`src/rtl/staggered_pkg.sv`:
```
// Shared widths and reference arithmetic for the staggered add/sub datapath.
// Latency: n/a (package); backpressure: n/a.
package staggered_pkg;
  localparam int N_DEF     = 16;
  localparam int CHUNK_DEF = 4;

  typedef logic [CHUNK_DEF-1:0] slice_t;

  function automatic logic [N_DEF:0] ref_sub(input logic [N_DEF-1:0] a,
                                             input logic [N_DEF-1:0] b,
                                             input logic             bi);
    return {1'b0, a} - {1'b0, b} - {{N_DEF{1'b0}}, bi};
  endfunction
endpackage

```
`src/rtl/staggered_sub_chunk.sv`:
```
// One slice of the borrow-chain subtractor: {bout, d} = a - b - bin.
// Combinational, zero latency; no flow control.
module sub_chunk
  import staggered_pkg::*;
#(
  parameter int W = CHUNK_DEF
) (
  input  logic [W-1:0] a,
  input  logic [W-1:0] b,
  input  logic         bin,
  output logic [W-1:0] d,
  output logic         bout
);
  logic [W:0] diff;

  always_comb begin
    diff = {1'b0, a} - {1'b0, b} - {{W{1'b0}}, bin};
    d    = diff[W-1:0];
    bout = diff[W];
  end
endmodule

```
`src/rtl/staggered_sub.sv`:
```
// Pipelined N-bit subtract-with-borrow, one CHUNK-bit slice resolved per stage.
// Latency N/CHUNK cycles, one op per cycle, no backpressure (valid-only).
module staggered_sub
  import staggered_pkg::*;
#(
  parameter int N     = N_DEF,
  parameter int CHUNK = CHUNK_DEF
) (
  input  logic         Clock,
  input  logic         Reset,
  input  logic         InValid,
  input  logic [N-1:0] A,
  input  logic [N-1:0] B,
  input  logic         BI,
  output logic         OutValid,
  output logic [N-1:0] D,
  output logic         BO
);
  localparam int STAGES = N / CHUNK;

  if ((N % CHUNK) != 0) begin : g_bad_cfg
    $error("staggered_sub: N must be a multiple of CHUNK");
  end

  // Per-stage registers; res holds finished low slices, opa/opb skew the unresolved high slices.
  logic         vld_q [STAGES];
  logic         vld_d [STAGES];
  logic         brw_q [STAGES];
  logic         brw_d [STAGES];
  logic [N-1:0] res_q [STAGES];
  logic [N-1:0] res_d [STAGES];
  logic [N-1:0] opa_q [STAGES];
  logic [N-1:0] opa_d [STAGES];
  logic [N-1:0] opb_q [STAGES];
  logic [N-1:0] opb_d [STAGES];

  logic             src_vld [STAGES];
  logic             src_brw [STAGES];
  logic [N-1:0]     src_res [STAGES];
  logic [N-1:0]     src_a   [STAGES];
  logic [N-1:0]     src_b   [STAGES];
  logic [CHUNK-1:0] ch_d    [STAGES];
  logic             ch_bout [STAGES];

  for (genvar k = 0; k < STAGES; k++) begin : g_stage
    if (k == 0) begin : g_first
      assign src_vld[k] = InValid;
      assign src_brw[k] = BI;
      assign src_res[k] = '0;
      assign src_a[k]   = A;
      assign src_b[k]   = B;
    end else begin : g_next
      assign src_vld[k] = vld_q[k-1];
      assign src_brw[k] = brw_q[k-1];
      assign src_res[k] = res_q[k-1];
      assign src_a[k]   = opa_q[k-1];
      assign src_b[k]   = opb_q[k-1];
    end

    sub_chunk #(.W(CHUNK)) u_sub_chunk (
      .a    (src_a[k][k*CHUNK +: CHUNK]),
      .b    (src_b[k][k*CHUNK +: CHUNK]),
      .bin  (src_brw[k]),
      .d    (ch_d[k]),
      .bout (ch_bout[k])
    );
  end

  always_comb begin
    for (int k = 0; k < STAGES; k++) begin
      vld_d[k] = src_vld[k];
      brw_d[k] = brw_q[k];
      res_d[k] = res_q[k];
      opa_d[k] = opa_q[k];
      opb_d[k] = opb_q[k];
      // Data only moves with a valid op, so outputs hold the last result through gaps.
      if (src_vld[k]) begin
        brw_d[k] = ch_bout[k];
        res_d[k] = src_res[k];
        res_d[k][k*CHUNK +: CHUNK] = ch_d[k];
        opa_d[k] = src_a[k];
        opb_d[k] = src_b[k];
      end
      if (Reset) begin
        vld_d[k] = 1'b0;
        brw_d[k] = 1'b0;
        res_d[k] = '0;
        opa_d[k] = '0;
        opb_d[k] = '0;
      end
    end
  end

  always_ff @(posedge Clock) begin
    vld_q <= vld_d;
    brw_q <= brw_d;
    res_q <= res_d;
    opa_q <= opa_d;
    opb_q <= opb_d;
  end

  assign OutValid = vld_q[STAGES-1];
  assign D        = res_q[STAGES-1];
  assign BO       = brw_q[STAGES-1];
endmodule

```
`config.mk`:
```
export PLATFORM = ihp-sg13g2
export DESIGN_NAME = staggered_sub
export DESIGN_NICKNAME = d
export VERILOG_FILES = /design/src/rtl/staggered_pkg.sv /design/src/rtl/staggered_sub_chunk.sv /design/src/rtl/staggered_sub.sv
export SDC_FILE = /design/constraint.sdc
export NUM_CORES = 1
export LEC_CHECK = 0
export BUFFER_PORTS_ARGS = -buffer_cell sg13g2_buf_2
export CAP_MARGIN = 30
export CORE_UTILIZATION = 60
export CTS_CLUSTER_DIAMETER = 30
export CTS_CLUSTER_SIZE = 4
export DETAILED_ROUTE_END_ITERATION = 10
export PLACE_DENSITY = 0.84
export RECOVER_POWER = 25
export REMOVE_ABC_BUFFERS = 1
export SYNTH_ARGS = -nofsm -noshare
export SYNTH_HDL_FRONTEND = slang
export SYNTH_SLANG_ARGS = --single-unit
```
`constraint.sdc`:
```
create_clock -name Clock -period 2.44 [get_ports Clock]
set_input_delay 0.488 -clock Clock [delete_from_list [all_inputs] [get_ports Clock]]
set_output_delay 0.488 -clock Clock [all_outputs]
set_load 0.05 [all_outputs]
```
`ihp-sg13g2_excerpts/config.mk`:
```
# Excerpt of ihp-sg13g2/config.mk
# The design's config.mk overrides what is set with ?=.
export DONT_USE_CELLS += \
sg13g2_lgcp_1 \
sg13g2_sighold \
sg13g2_slgcp_1 \
sg13g2_dfrbp_2
export IO_PLACER_V ?= Metal2
export IO_PLACER_H ?= Metal3
export MIN_ROUTING_LAYER    ?= Metal2
export MAX_ROUTING_LAYER    ?= Metal5
```
`ihp-sg13g2_excerpts/tech.lef`:
```
# Excerpt of ihp-sg13g2/lef/sg13g2_tech.lef
LAYER Metal2
  TYPE ROUTING ;
  DIRECTION VERTICAL ;
  PITCH 0.48 ;
  WIDTH 0.20 ;
END Metal2
LAYER Metal3
  TYPE ROUTING ;
  DIRECTION HORIZONTAL ;
  PITCH 0.42 ;
  WIDTH 0.20 ;
END Metal3
LAYER Metal4
  TYPE ROUTING ;
  DIRECTION VERTICAL ;
  PITCH 0.48 ;
  WIDTH 0.20 ;
END Metal4
LAYER Metal5
  TYPE ROUTING ;
  DIRECTION HORIZONTAL ;
  PITCH 0.42 ;
  WIDTH 0.20 ;
END Metal5
# Excerpt of ihp-sg13g2/lef/sg13g2_stdcell.lef
SITE CoreSite
  CLASS CORE ;
  SIZE 0.48 BY 3.78 ;
END CoreSite
```
`ihp-sg13g2_excerpts/setRC.tcl`:
```
# Excerpt of ihp-sg13g2/setRC.tcl
# kohm/um and pF/um, for estimates until the routed wires are extracted.
set_layer_rc -layer Metal2 -resistance 2.53519E-03 -capacitance 1.69121E-04
set_layer_rc -layer Metal3 -resistance 1.54329E-03 -capacitance 1.82832E-04
set_layer_rc -layer Metal4 -resistance 6.31424E-04 -capacitance 1.66454E-04
set_layer_rc -layer Metal5 -resistance 6.84051E-04 -capacitance 8.57431E-05
set_wire_rc -signal -resistance 2.07259E-03 -capacitance 1.73072E-04
set_wire_rc -clock -resistance 2.48603E-03 -capacitance 1.44812E-04
```
`ihp-sg13g2_excerpts/cells.lib`:
```
/* Excerpt of the cell library that the flow read, with its values unchanged. It holds, for a
   selection of cell families, the type with the most instances after synthesis of the first run. It
   also covers part of the worst setup path after synthesis of the first run. Some of that path's
   arcs have their delay table, with only the index points near the path's slews and loads. Where
   several tables fit an arc's edges, the slowest sets its delay; tables that set no delay on this
   path are left out. The other tables are samples, cut to their first index points. Everything else
   is left out. */
/* ihp-sg13g2/lib/sg13g2_stdcell_typ_1p20V_25C.lib */
library (sg13g2_stdcell_typ_1p20V_25C) {
  delay_model : table_lookup;
  capacitive_load_unit (1,pf);
  leakage_power_unit : "1pW";
  time_unit : "1ns";
  voltage_unit : "1V";
  nom_temperature : 25;
  nom_voltage : 1.2;
  operating_conditions (sg13g2_stdcell_typ_1p20V_25C) {
    process : 1;
    temperature : 25;
    voltage : 1.2;
  }
  power_lut_template (POWER_7x7ds1) {
    variable_1 : input_transition_time;
    variable_2 : total_output_net_capacitance;
  }
  lu_table_template (TIMING_DELAY_7x7ds1) {
    variable_1 : input_net_transition;
    variable_2 : total_output_net_capacitance;
  }
  power_lut_template (passive_POWER_7x1ds1) {
    variable_1 : input_transition_time;
  }
  cell (sg13g2_a21oi_1) {
    area : 9.072;
    cell_leakage_power : 114.477;
    pin (Y) {
      direction : "output";
      function : "!((A1*A2)+B1)";
      max_capacitance : 0.3;
      internal_power () {
        related_pin : "B1";
        rise_power (POWER_7x7ds1) {
          index_1 ("0.0186, 0.0966");
          index_2 ("0.001, 0.0234, 0.039");
          values ( \
            "0.00220478, 0.00264468, 0.0026041", \
            "0.00214634, 0.00240001, 0.00244723" \
          );
        }
      }
    }
    pin (A1) {
      direction : "input";
      capacitance : 0.00301392;
      rise_capacitance : 0.00298592;
      fall_capacitance : 0.00304192;
    }
    pin (A2) {
      direction : "input";
      capacitance : 0.00304949;
      rise_capacitance : 0.00309582;
      fall_capacitance : 0.00300316;
    }
    pin (B1) {
      direction : "input";
      capacitance : 0.00287829;
      rise_capacitance : 0.0029488;
      fall_capacitance : 0.00280779;
    }
  }
  cell (sg13g2_a221oi_1) {
    area : 14.5152;
    pin (Y) {
      direction : "output";
      function : "!((A1*A2)+(B1*B2)+C1)";
      max_capacitance : 0.3;
      timing () {
        related_pin : "A1";
        timing_sense : negative_unate;
        timing_type : combinational;
        when : "(A2 * B1 * !B2 * !C1)";
        cell_rise (TIMING_DELAY_7x7ds1) {
          index_1 ("0.0186, 0.0966");
          index_2 ("0.001, 0.0234");
          values ( \
            "0.10679, 0.30735", \
            "0.135137, 0.3378" \
          );
        }
      }
      timing () {
        related_pin : "B1";
        timing_sense : negative_unate;
        timing_type : combinational;
        when : "(A1 * !A2 * B2 * !C1)";
        cell_rise (TIMING_DELAY_7x7ds1) {
          index_1 ("0.0186, 0.0966");
          index_2 ("0.001, 0.0234");
          values ( \
            "0.0954356, 0.296232", \
            "0.122105, 0.32595" \
          );
        }
      }
    }
    pin (A1) {
      direction : "input";
      capacitance : 0.00296655;
      rise_capacitance : 0.00294125;
      fall_capacitance : 0.00299185;
    }
    pin (A2) {
      direction : "input";
      capacitance : 0.00300247;
      rise_capacitance : 0.00305076;
      fall_capacitance : 0.00295419;
    }
    pin (B1) {
      direction : "input";
      capacitance : 0.00292453;
      rise_capacitance : 0.00291621;
      fall_capacitance : 0.00293285;
    }
    pin (B2) {
      direction : "input";
      capacitance : 0.00302059;
      rise_capacitance : 0.00308525;
      fall_capacitance : 0.00295594;
    }
    pin (C1) {
      direction : "input";
      capacitance : 0.0028559;
      rise_capacitance : 0.00293337;
      fall_capacitance : 0.00277843;
    }
  }
  cell (sg13g2_buf_1) {
    area : 7.2576;
    cell_leakage_power : 110.317;
    pin (X) {
      direction : "output";
      function : "A";
      max_capacitance : 0.3;
    }
    pin (A) {
      direction : "input";
      capacitance : 0.00226339;
      rise_capacitance : 0.00229273;
      fall_capacitance : 0.00223405;
    }
  }
  cell (sg13g2_dfrbpq_1) {
    area : 48.9888;
    cell_leakage_power : 510.516;
    pin (Q) {
      direction : "output";
      function : "IQ";
      max_capacitance : 0.3;
    }
    pin (CLK) {
      direction : "input";
      capacitance : 0.00276968;
      rise_capacitance : 0.00296935;
      fall_capacitance : 0.00253673;
      internal_power () {
        rise_power (passive_POWER_7x1ds1) {
          index_1 ("0.0186, 0.0966");
          values ( \
            "0.0110468, 0.0106605" \
          );
        }
      }
    }
    pin (D) {
      direction : "input";
      capacitance : 0.00141962;
      rise_capacitance : 0.00140953;
      fall_capacitance : 0.00142972;
    }
    pin (RESET_B) {
      direction : "input";
      capacitance : 0.00508666;
      rise_capacitance : 0.00509659;
      fall_capacitance : 0.00507838;
    }
    ff (IQ,IQN) {
      clear : "RESET_B'";
      clocked_on : "CLK";
      next_state : "D";
    }
  }
  cell (sg13g2_nand2_1) {
    area : 7.2576;
    cell_leakage_power : 81.2456;
    pin (Y) {
      direction : "output";
      function : "!(A*B)";
      max_capacitance : 0.3;
    }
    pin (A) {
      direction : "input";
      capacitance : 0.00288593;
      rise_capacitance : 0.00292764;
      fall_capacitance : 0.00284422;
    }
    pin (B) {
      direction : "input";
      capacitance : 0.00297812;
      rise_capacitance : 0.00309603;
      fall_capacitance : 0.0028602;
    }
  }
  cell (sg13g2_nand2b_1) {
    area : 9.072;
    pin (Y) {
      direction : "output";
      function : "!(!A_N*B)";
      max_capacitance : 0.3;
      timing () {
        related_pin : "A_N";
        timing_sense : positive_unate;
        timing_type : combinational;
        cell_rise (TIMING_DELAY_7x7ds1) {
          index_1 ("0.0966, 0.174");
          index_2 ("0.001, 0.0234");
          values ( \
            "0.0854411, 0.151485", \
            "0.106475, 0.173123" \
          );
        }
      }
    }
    pin (A_N) {
      direction : "input";
      capacitance : 0.00224218;
      rise_capacitance : 0.0022721;
      fall_capacitance : 0.00221226;
    }
    pin (B) {
      direction : "input";
      capacitance : 0.00302537;
      rise_capacitance : 0.00314371;
      fall_capacitance : 0.00290704;
    }
  }
  cell (sg13g2_nand2b_2) {
    area : 14.5152;
    pin (Y) {
      direction : "output";
      function : "!(!A_N*B)";
      max_capacitance : 0.6;
      timing () {
        related_pin : "A_N";
        timing_sense : positive_unate;
        timing_type : combinational;
        cell_fall (TIMING_DELAY_7x7ds1) {
          index_1 ("0.0186, 0.0966, 0.174");
          index_2 ("0.001, 0.0468, 0.078");
          values ( \
            "0.0842136, 0.188233, 0.254974", \
            "0.122387, 0.226631, 0.293458", \
            "0.148539, 0.254066, 0.320917" \
          );
        }
      }
    }
    pin (A_N) {
      direction : "input";
      capacitance : 0.00219968;
      rise_capacitance : 0.00223209;
      fall_capacitance : 0.00216728;
    }
    pin (B) {
      direction : "input";
      capacitance : 0.00561566;
      rise_capacitance : 0.00570838;
      fall_capacitance : 0.00552294;
    }
  }
  cell (sg13g2_nand3_1) {
    area : 9.072;
    pin (Y) {
      direction : "output";
      function : "!(A*B*C)";
      max_capacitance : 0.3;
      timing () {
        related_pin : "A";
        timing_sense : negative_unate;
        timing_type : combinational;
        cell_fall (TIMING_DELAY_7x7ds1) {
          index_1 ("0.0186, 0.0966");
          index_2 ("0.001, 0.0234");
          values ( \
            "0.0439296, 0.180243", \
            "0.0694206, 0.217081" \
          );
        }
      }
    }
    pin (A) {
      direction : "input";
      capacitance : 0.00287977;
      rise_capacitance : 0.00291574;
      fall_capacitance : 0.0028438;
    }
    pin (B) {
      direction : "input";
      capacitance : 0.00300949;
      rise_capacitance : 0.00311491;
      fall_capacitance : 0.00290407;
    }
    pin (C) {
      direction : "input";
      capacitance : 0.00297917;
      rise_capacitance : 0.00310025;
      fall_capacitance : 0.00285809;
    }
  }
  cell (sg13g2_nor2b_1) {
    area : 9.072;
    cell_leakage_power : 130.258;
    pin (Y) {
      direction : "output";
      function : "!(A+!B_N)";
      max_capacitance : 0.3;
    }
    pin (A) {
      direction : "input";
      capacitance : 0.00292348;
      rise_capacitance : 0.00299738;
      fall_capacitance : 0.00284958;
    }
    pin (B_N) {
      direction : "input";
      capacitance : 0.00226593;
      rise_capacitance : 0.00229613;
      fall_capacitance : 0.00223574;
    }
  }
}
```
# [Use of the excerpt's cells after synthesis of the first run]
[synth_cells_by_type] cell_type="a21oi_1" count=98 area_um2=889.1
[synth_cells_by_type] cell_type="dfrbpq_1" count=96 area_um2=4702.9
[synth_cells_by_type] cell_type="nand2_1" count=91 area_um2=660.4
[synth_cells_by_type] cell_type="nand2b_1" count=78 area_um2=707.6
[synth_cells_by_type] cell_type="buf_1" count=48 area_um2=348.4
[synth_cells_by_type] cell_type="nor2b_1" count=30 area_um2=272.2
[synth_cells_by_type] cell_type="a221oi_1" count=5 area_um2=72.6
[synth_cells_by_type] cell_type="nand2b_2" count=1 area_um2=14.5
[synth_cells_by_type] cell_type="nand3_1" count=1 area_um2=9.1
[synth_cells_by_type] cell_type="types not in the excerpt (12)" count=84 area_um2=840.1
[synth_cells_by_type] cell_type="total" count=532 area_um2=8516.8

# [Cell delays on the worst setup path before layout of the first run]
# No wires, ideal clock.
[synth_launch] path_kind="input port to flip-flop" input_arrival_ns=0.4880
[synth_path_arcs] cell_type="nand2b_2" pins="A_N -> Y" edge_in_out="fall -> fall" input_transition_ns=0.0000 load_cap_pF=0.0059 cell_delay_ns=0.0863
[synth_path_arcs] cell_type="a221oi_1" pins="B1 -> Y" edge_in_out="fall -> rise" input_transition_ns=0.0339 load_cap_pF=0.0084 cell_delay_ns=0.1667
[synth_path_arcs] cell_type="nand2b_1" pins="A_N -> Y" edge_in_out="rise -> rise" input_transition_ns=0.1725 load_cap_pF=0.0060 cell_delay_ns=0.1210
[synth_path_arcs] cell_type="nand3_1" pins="A -> Y" edge_in_out="rise -> fall" input_transition_ns=0.0427 load_cap_pF=0.0030 cell_delay_ns=0.0642
[synth_path_arcs] cell_type="a221oi_1" pins="A1 -> Y" edge_in_out="fall -> rise" input_transition_ns=0.0555 load_cap_pF=0.0014 cell_delay_ns=0.1239
[synth_capture] t_arrival_ns=1.0501 t_required_ns=2.3012 setup_slack_ns=1.2510

==> results.ini, run 1 <==
[critical_path]
r2r_cells=5
cp.arrival_ns=1.46
reg2reg_setup_slack_ns=1.41
startpoint_type=input port
r2r_end=opa_q[43]
path_class=input port to flop
cpMostUsedCell=buf_1
path_cells=buf_1, buf_1, buf_1, buf_1, buf_1, nor2_1
cp-startpoint=Reset
r2r_start=src_vld[2]
endpoint=res_q[36]
cp_max_fo=8
cpPeakStageDelay_ns=0.20
end_kind=flop
critPathSlowestCell=buf_1
critPathRequiredTime_ns=2.65

[floorplan]
die_h_um=154.1
num_rows=31
start_util=0.6130
tap_cells=0
core_sq_um=13890
io_pins=54
dieArea_sq_um=23760
die_w_um=154.1

[logic_synthesis]
synth-seq-cells=96
seq_area_frac_synth=0.5522
synthesis.area_sq_um=8517
synthTopCellsByArea=dfrbpq_1 (55%), a21oi_1 (10%), nand2b_1 (8.3%)
synth_top_cell_by_area=dfrbpq_1
yosysUniqueCellTypes=21
yosys_warnings=1
netlist.area_leader.share=0.5522
postSynthAreaPerCell_sq_um=16.01
synthCells=532

[sta]
drv_fanout=1
worst-slew-pin-transition_ns=0.2511
finalMaxSlewViolations=0
fin_crit_sh=0.5123
rsz0062_at_grt=no
max_freq_mhz=800.0
setup_violations=0
relSlewSlack=0.8998
period_needed_ns=1.250
hold_viol=0
setup_tns_ns=0
fin_skew_ns=0.002353

[flow_run]
maxCapViolCount=0

[final_layout]
diodes=0
syn2layout_area_growth_pct=17.68
drive_above_1_share=0.1000
final_common_cell=a21oi_1
layout.cells.most_common_list=a21oi_1 (98), dfrbpq_1 (96), tiehi (96)
design_area_sq_um=10020
utilization=0.7214
fin_nets=728

[clocking]
holdBufCountCts=0
cts_buffer_depth=2
htreeDepth=4
post-cts-setup-buffers=0
clk_pin_slew_ns=0.04
cts_buffers=17
clock-sinks=96
tritoncts=built
root_buffer=buf_4
clk_latency_ns=0.34
postCtsResizedCells=0

[status]
outcome=complete, but fails checks
violations=max-fanout violations

[routing]
wl_metal2_um=8089
vias_per_cell=5.288
wl_metal3_um=5003
wl_metal4_um=404
ant_nets=0
drt_iter0_markers=205
first_pass_iters=4
wl_per_cell_um=19.56
post-route-drc-count=0
wl_um=13500
num_vias=3649

[placed_design]
dpl.hpwl_um=10640
gp_congestion=0.4924
portBuffers=53
placed_area_sq_um=9636

[global_route]
antenna_found_initial=0
grt.total_usage=0.08077
grt_pass1_wl_um=22260
grt_max_degree=17
grt_pass1_vias=3779
grt-ovfl-total=0

[power_and_ir_drop]
power.density_nw_per_um2=326.3
p_leak_nw=288.2
ir_worst_vdd_mv=4.386

[worst_hold_path]
hold_path_class=flop to flop

[state kept, by name, summed over array words and instances, names as in the netlist]
| signal | flops |
|---|---|
| src_vld | 3 |
| OutValid | 1 |
| D | 16 |
| opb_q | 24 |
| opa_q | 24 |
| res_q | 24 |
| BO | 1 |
| brw_q | 3 |
[per-stage QoR]
| stage | hold WS (ns) | total power (W) | cells | worst slack (ns) |
|---|---|---|---|---|
| after detailed placement | 0.2906 | 0.002431 | 673 | 0.9760 |
| after global routing | 0.2918 | 0.003377 | 690 | 1.113 |
| after global placement | 0.2840 | 0.002421 | 673 | 1.003 |
| after CTS | 0.2997 | 0.003287 | 690 | 1.241 |
| final | 0.2952 | 0.003271 | 690 | 1.190 |
| after floorplan | 0.2680 | 0.002350 | 578 | 1.251 |
[cell families (layout without fill, tap and decap cells)]
| logic type | Yosys count | after routing | synth area share |
|---|---|---|---|
| xor gates and xnor gates | 23 | 23 | 0.03920 |
| other | 1 | 96 | 0.0008522 |
| buffers and inverters | 57 | 120 | 0.04708 |
| AOI/OAI and AO/OA | 130 | 130 | 0.1429 |
| DFF | 96 | 96 | 0.5522 |
| and+or+nand+nor | 225 | 225 | 0.2177 |
[critical path, delay by kind of cell]
kind                   cells  cell delay, ns
buffers and inverters      5            0.89
AND/OR/NAND/NOR            1            0.07
[Yosys cell counts]
cell type	count
nor2b_1	30
xnor2_1	17
xor2_1	6
a21oi_1	98
a221oi_1	5
tiehi	1
nand3_1	1
nand3b_1	1
and2_1	1
nand2b_2	1
nor3_1	2
nor2_1	19
nand2b_1	78
and3_1	1
inv_1	8
a21o_1	3
nand2_1	91
o21ai_1	24
buf_2	1
dfrbpq_1	96
buf_1	48
[area by class of cell]
| cell class | count | area, sq um |
|---|---|---|
| clock buffers | 17 | 391.9 |
| fillers | 651 | 3870 |
| inverters | 8 | 43.55 |
| multi-input cells | 378 | 3406 |
| flip-flops and latches | 96 | 4703 |
| tie cells | 96 | 696.7 |
| repair buffers | 95 | 782.0 |
[metal layers]
metal / vias up / track usage / part of all wire
Metal5: - / 0 / 0
Metal4: 0 / 0.002897 / 0.030
Metal3: 65 / 0.1083 / 0.37
Metal2: 1564 / 0.2268 / 0.60
Metal1: 2020 / - / -
[report_power, final]
part           total, W  internal [W]  switching [W]
Clock          0.000858      0.000494       0.000364
Sequential      0.00221       0.00219      0.0000208
Combinational  0.000204     0.0000887       0.000115
[how the worst min path moves through the flow]
stage	depth (start not counted)	startpoint	slack, ns	to
3_3_place_gp	2	opb_q[59]	0.28	opb_q[43]
3_5_place_dp	2	res_q[36]	0.29	res_q[20]
4_1_cts	2	res_q[27]	0.30	D[11]
2_1_floorplan	2	res_q[27]	0.27	D[11]
6_report	2	res_q[36]	0.30	res_q[20]
5_1_grt	3	A[9]	0.29	opa_q[57]
(Power assumes the default switching activity.)
==> inputs of run 2 (changes only) <==
CORE_UTILIZATION = 58   (was 60)
PLACE_DENSITY = 0.81   (was 0.84)
clock period = 1.2 ns   (was 2.44 ns; I/O delays follow)
==> run 2 against run 1 <==
The flow still finishes with violations (max-fanout violations); sequential power up 100%; clock-buffer cell count unchanged; sequential share of layout area fell by 0.40 points; sequential cell count stayed put; combinational power is 110% higher; clock power is 100% higher; critical path type is now flop to flop; critical endpoint is now D[15].
==> results.ini, run 2 (synthesized netlist as in run 1, its figures left out) <==
[final_layout]
fin_nets=736
layout.cells.most_common_list=a21oi_1 (98), dfrbpq_1 (96), tiehi (96)
diodes=0
syn2layout_area_growth_pct=18.68
final_common_cell=a21oi_1
design_area_sq_um=10110
utilization=0.7160
n_fill_cell=677
top_regs=opa_q (24), opb_q (24), res_q (24)
drive_above_1_share=0.1089

[floorplan]
start_util=0.6033
die_w_um=156.2
io_pins=54
dieArea_sq_um=24390
die_h_um=156.2
tap_cells=0
core_sq_um=14120
num_rows=31

[clocking]
holdBufCountCts=0
root_buffer=buf_4
htreeDepth=4
postCtsResizedCells=0
tritoncts=built
cts_buffer_depth=2
clk_pin_slew_ns=0.04
cts_buffers=17
post-cts-setup-buffers=0
clock-sinks=96
clk_latency_ns=0.34

[status]
violations=max-fanout violations
outcome=complete, but fails checks

[sta]
fin_skew_ns=0.003913
hold_viol=0
relSlewSlack=0.9102
rsz0062_at_grt=no
finalMaxSlewViolations=0
hold_ws_ns=0.07245
setup_tns_ns=0
period_needed_ns=0.9524
setup_violations=0
worst-slew-pin-transition_ns=0.2250
max_freq_mhz=1050
drv_fanout=1
fin_crit_sh=0.7937

[routing]
first_pass_iters=4
vias_per_cell=5.285
wl_per_cell_um=18.49
drt_iter0_markers=177
post-route-drc-count=0
wl_um=12910
num_vias=3689
ant_nets=0

[power_and_ir_drop]
switchingPower_w=0.001005
power.density_nw_per_um2=657.7
p_clk_frac=0.261
power_frac_comb=0.063
internal-power_w=0.005643
seq_power_share=0.676
p_leak_nw=298.5
ir_worst_vdd_mv=6.300
netSwitchingFraction=0.1512

[critical_path]
cp_max_fo=4
critPathRequiredTime_ns=1.41
cp.arrival_ns=1.16
r2r_cells=5
end_kind=flop
startpoint_type=flop
reg2reg_setup_slack_ns=0.25
r2r_start=opb_q[28]
path_class=flop to flop
r2r_end=D[15]

[global_route]
grt_pass1_vias=3790
grt-ovfl-total=0
grt_pass1_wl_um=21510
grt_max_degree=17
antenna_found_initial=0
grt.total_usage=0.07631

[flow_run]
maxCapViolCount=0

[placed_design]
portBuffers=53
dpl.hpwl_um=10200
placed_area_sq_um=9725
gp_congestion=0.4880

[worst_hold_path]
hold_path_class=input port to flop
hold_path_end=opb_q[53]
hp-start=B[5]
hold_depth=3

run 2: changes by cell type in the layout (fill, tap and decap cells not counted), sizes merged:
cell,change
buf,+8
run 2: worst max path at each step:
stage / from / end / slack, ns / depth (start not counted)
final: opb_q[28] / D[15] / 0.25 / 5
after global routing: opb_q[28] / D[15] / 0.13 / 5
after CTS: D[0] / D[0] / 0.24 / 1
after detailed placement: A[0] / res_q[51] / 0.09 / 6
after global placement: A[0] / res_q[51] / 0.13 / 6
after floorplan: src_vld[0] / D[15] / 0.21 / 4
run 2: area by class of cell:
| cell class | count | area [sq um] | area share |
|---|---|---|---|
| multi-input combinational | 378 | 3406 | 0.3369 |
| clock buffer | 17 | 391.9 | 0.03877 |
| tie | 96 | 696.7 | 0.06893 |
| sequential | 96 | 4703 | 0.4653 |
| timing repair buffer | 103 | 867.3 | 0.08580 |
| inverter | 8 | 43.55 | 0.004308 |
run 2: worst max-delay path, stage by stage, from the launching register on:
cell and delay, ns:
dfrbpq_1 0.19, nand2b_1 0.12, a21oi_1 0.19, a21o_1 0.16, a21oi_1 0.07, nor3_1 0.10
run 2: power by group through the flow:
stage	registers, W	clock network, W	logic, W
CTS	0.00449	0.00178	0.000415
finish	0.00449	0.00174	0.000419
floorplan	0.00455	0	0.000233
detailed placement	0.00454	0	0.000413
global placement	0.00453	0	0.000399
global route	0.00450	0.00190	0.000470
run 2: routing by layer:
metal	up-vias	global-route usage	wire length [um]
Metal1	2040	-	-
Metal2	1579	0.2056	7530
Metal3	70	0.1094	4999
Metal4	0	0.001311	378
Metal5	-	0	0
run 2: metrics by stage:
step	power [W]	instances	worst slack, ns
global route	0.006866	698	0.1297
detailed placement	0.004950	681	0.08732
floorplan	0.004779	578	0.2134
CTS	0.006688	698	0.2397
finish	0.006648	698	0.2476
global placement	0.004933	681	0.1348
==> inputs of run 3 (changes only) <==
CORE_UTILIZATION = 53   (was 58)
PLACE_DENSITY = 0.78   (was 0.81)
clock period = 0.8 ns   (was 1.2 ns; I/O delays follow)
==> run 3 against run 2 <==
Worst setup slack got worse by 0.31 ns; the flow finishes with violations (max-fanout violations, negative setup slack); routed wire length rose by 14%; cell area rose by 15%.
==> results.ini, run 3 (synthesized netlist as in run 1, its figures left out) <==
[floorplan]
core_sq_um=15750
die_w_um=161.8
die_h_um=161.8
num_rows=33
dieArea_sq_um=26170
start_util=0.5408
tap_cells=0
io_pins=54

[placed_design]
portBuffers=53
dp_slack_ns=-0.1952
placed_area_sq_um=10320
dpl.hpwl_um=10730
gp_congestion=0.5058

[sta]
max_freq_mhz=1157
setup_violations=12
finalMaxSlewViolations=0
hold_ws_ns=0.01441
rsz0062_at_grt=yes
drv_fanout=1
setup_tns_ns=-0.3209
fin_skew_ns=0.002519
hold_viol=0
relSlewSlack=0.9207
fin_crit_sh=1.081
fin_ws_ns=-0.06458
period_needed_ns=0.8646
worst-slew-pin-transition_ns=0.1989

[routing]
wl_per_cell_um=18.66
first_pass_iters=4
num_vias=4023
ant_nets=0
vias_per_cell=5.118
wl_um=14670
drt_iter0_markers=179
post-route-drc-count=0

[clocking]
root_buffer=buf_4
cts_buffer_depth=2
tritoncts=built
cts_buffers=17
htreeDepth=4
clock-sinks=96
clk_latency_ns=0.34
clk_pin_slew_ns=0.03

[final_layout]
design_area_sq_um=11630
layout.cells.most_common_list=tiehi (96), a21oi_1 (93), nand2_1 (89)
final_common_cell=tiehi
drive_above_1_share=0.1947
fin_nets=824
syn2layout_area_growth_pct=36.56
top_regs=opa_q (24), opb_q (24), res_q (24)
diodes=0

[critical_path]
r2r_start=opb_q[28]
cp.arrival_ns=1.08
end_kind=flop
cp-startpoint=opb_q[28]
critPathRequiredTime_ns=1.01
startpoint_type=flop
cp_max_fo=3
path_class=flop to flop
reg2reg_setup_slack_ns=-0.06

[power_and_ir_drop]
p_leak_nw=337.7
ir_worst_vdd_mv=14.51
power.density_nw_per_um2=878.6

[global_route]
grt.total_usage=0.07862
grt_pass1_wl_um=24140
antenna_found_initial=0
grt_pass1_vias=3995
grt_max_degree=17
grt-ovfl-total=0

[status]
violations=max-fanout violations, negative setup slack
outcome=complete, but fails checks

[worst_hold_path]
hold_path_class=input port to flop
hp-start=A[10]

[flow_run]
maxCapViolCount=0

-- run 3: cell types whose count changed in the layout (fill, tap and decap cells not counted), sizes merged --
cell	before	now
buf	120	185
dlygate4sd3	0	23
-- run 3: layer usage --
metal,up-vias,GRT usage,wire length (um)
Metal5,-,0,0
Metal4,2,0.001216,506
Metal3,88,0.1008,5192
Metal2,1729,0.2279,8965
Metal1,2204,-,-
-- run 3: where the power goes --
part / switching, W / total [W] / internal, W
clock: 0.00112 / 0.00262 / 0.00151
combinational: 0.000398 / 0.000850 / 0.000452
sequential: 0.0000597 / 0.00674 / 0.00668
-- run 3: timing repair --
| action | in CTS | in global routing |
|---|---|---|
| gates resized for setup | 72 | 17 |
| pin swaps | 14 | 26 |
| hold buffers | 21 | 2 |
| cloned | 0 | 0 |
| endpoints found under the setup margin | 32 | 45 |
| setup buffers | 7 | 15 |
| hold endpoints to repair | 21 | 2 |
-- run 3: area by class of cell --
type,instances,area [sq um]
inverter,8,43.55
clock buffer,17,391.9
tie,96,696.7
timing repair buffer,191,2261
sequential,96,4754
multi-input combinational,378,3484
fill,711,4117
-- run 3: metrics by stage --
stage,cells,total power (W),utilization
2_1_floorplan,578,0.007168,-
3_5_place_dp,726,0.007539,0.6554
5_1_grt,786,0.01055,0.7386
4_1_cts,771,0.01025,0.7276
3_3_place_gp,726,0.007510,0.6554
6_report,786,0.01022,0.7386
-- run 3: final timing paths --
path | endpoint | cells after the start
worst max register to register | BO | 6
worst min-delay path | opa_q[58] | 3
worst max-delay path | BO | 6
worst min register to register | res_q[20] | 2
-- run 3: critical path, cell delays in order, from the launching register on --
cell and delay, ns:
dfrbpq_2 0.19, nand2b_2 0.11, buf_2 0.09, nand2_2 0.04, nand2_2 0.04, a221oi_1 0.18
nor3_1 0.09
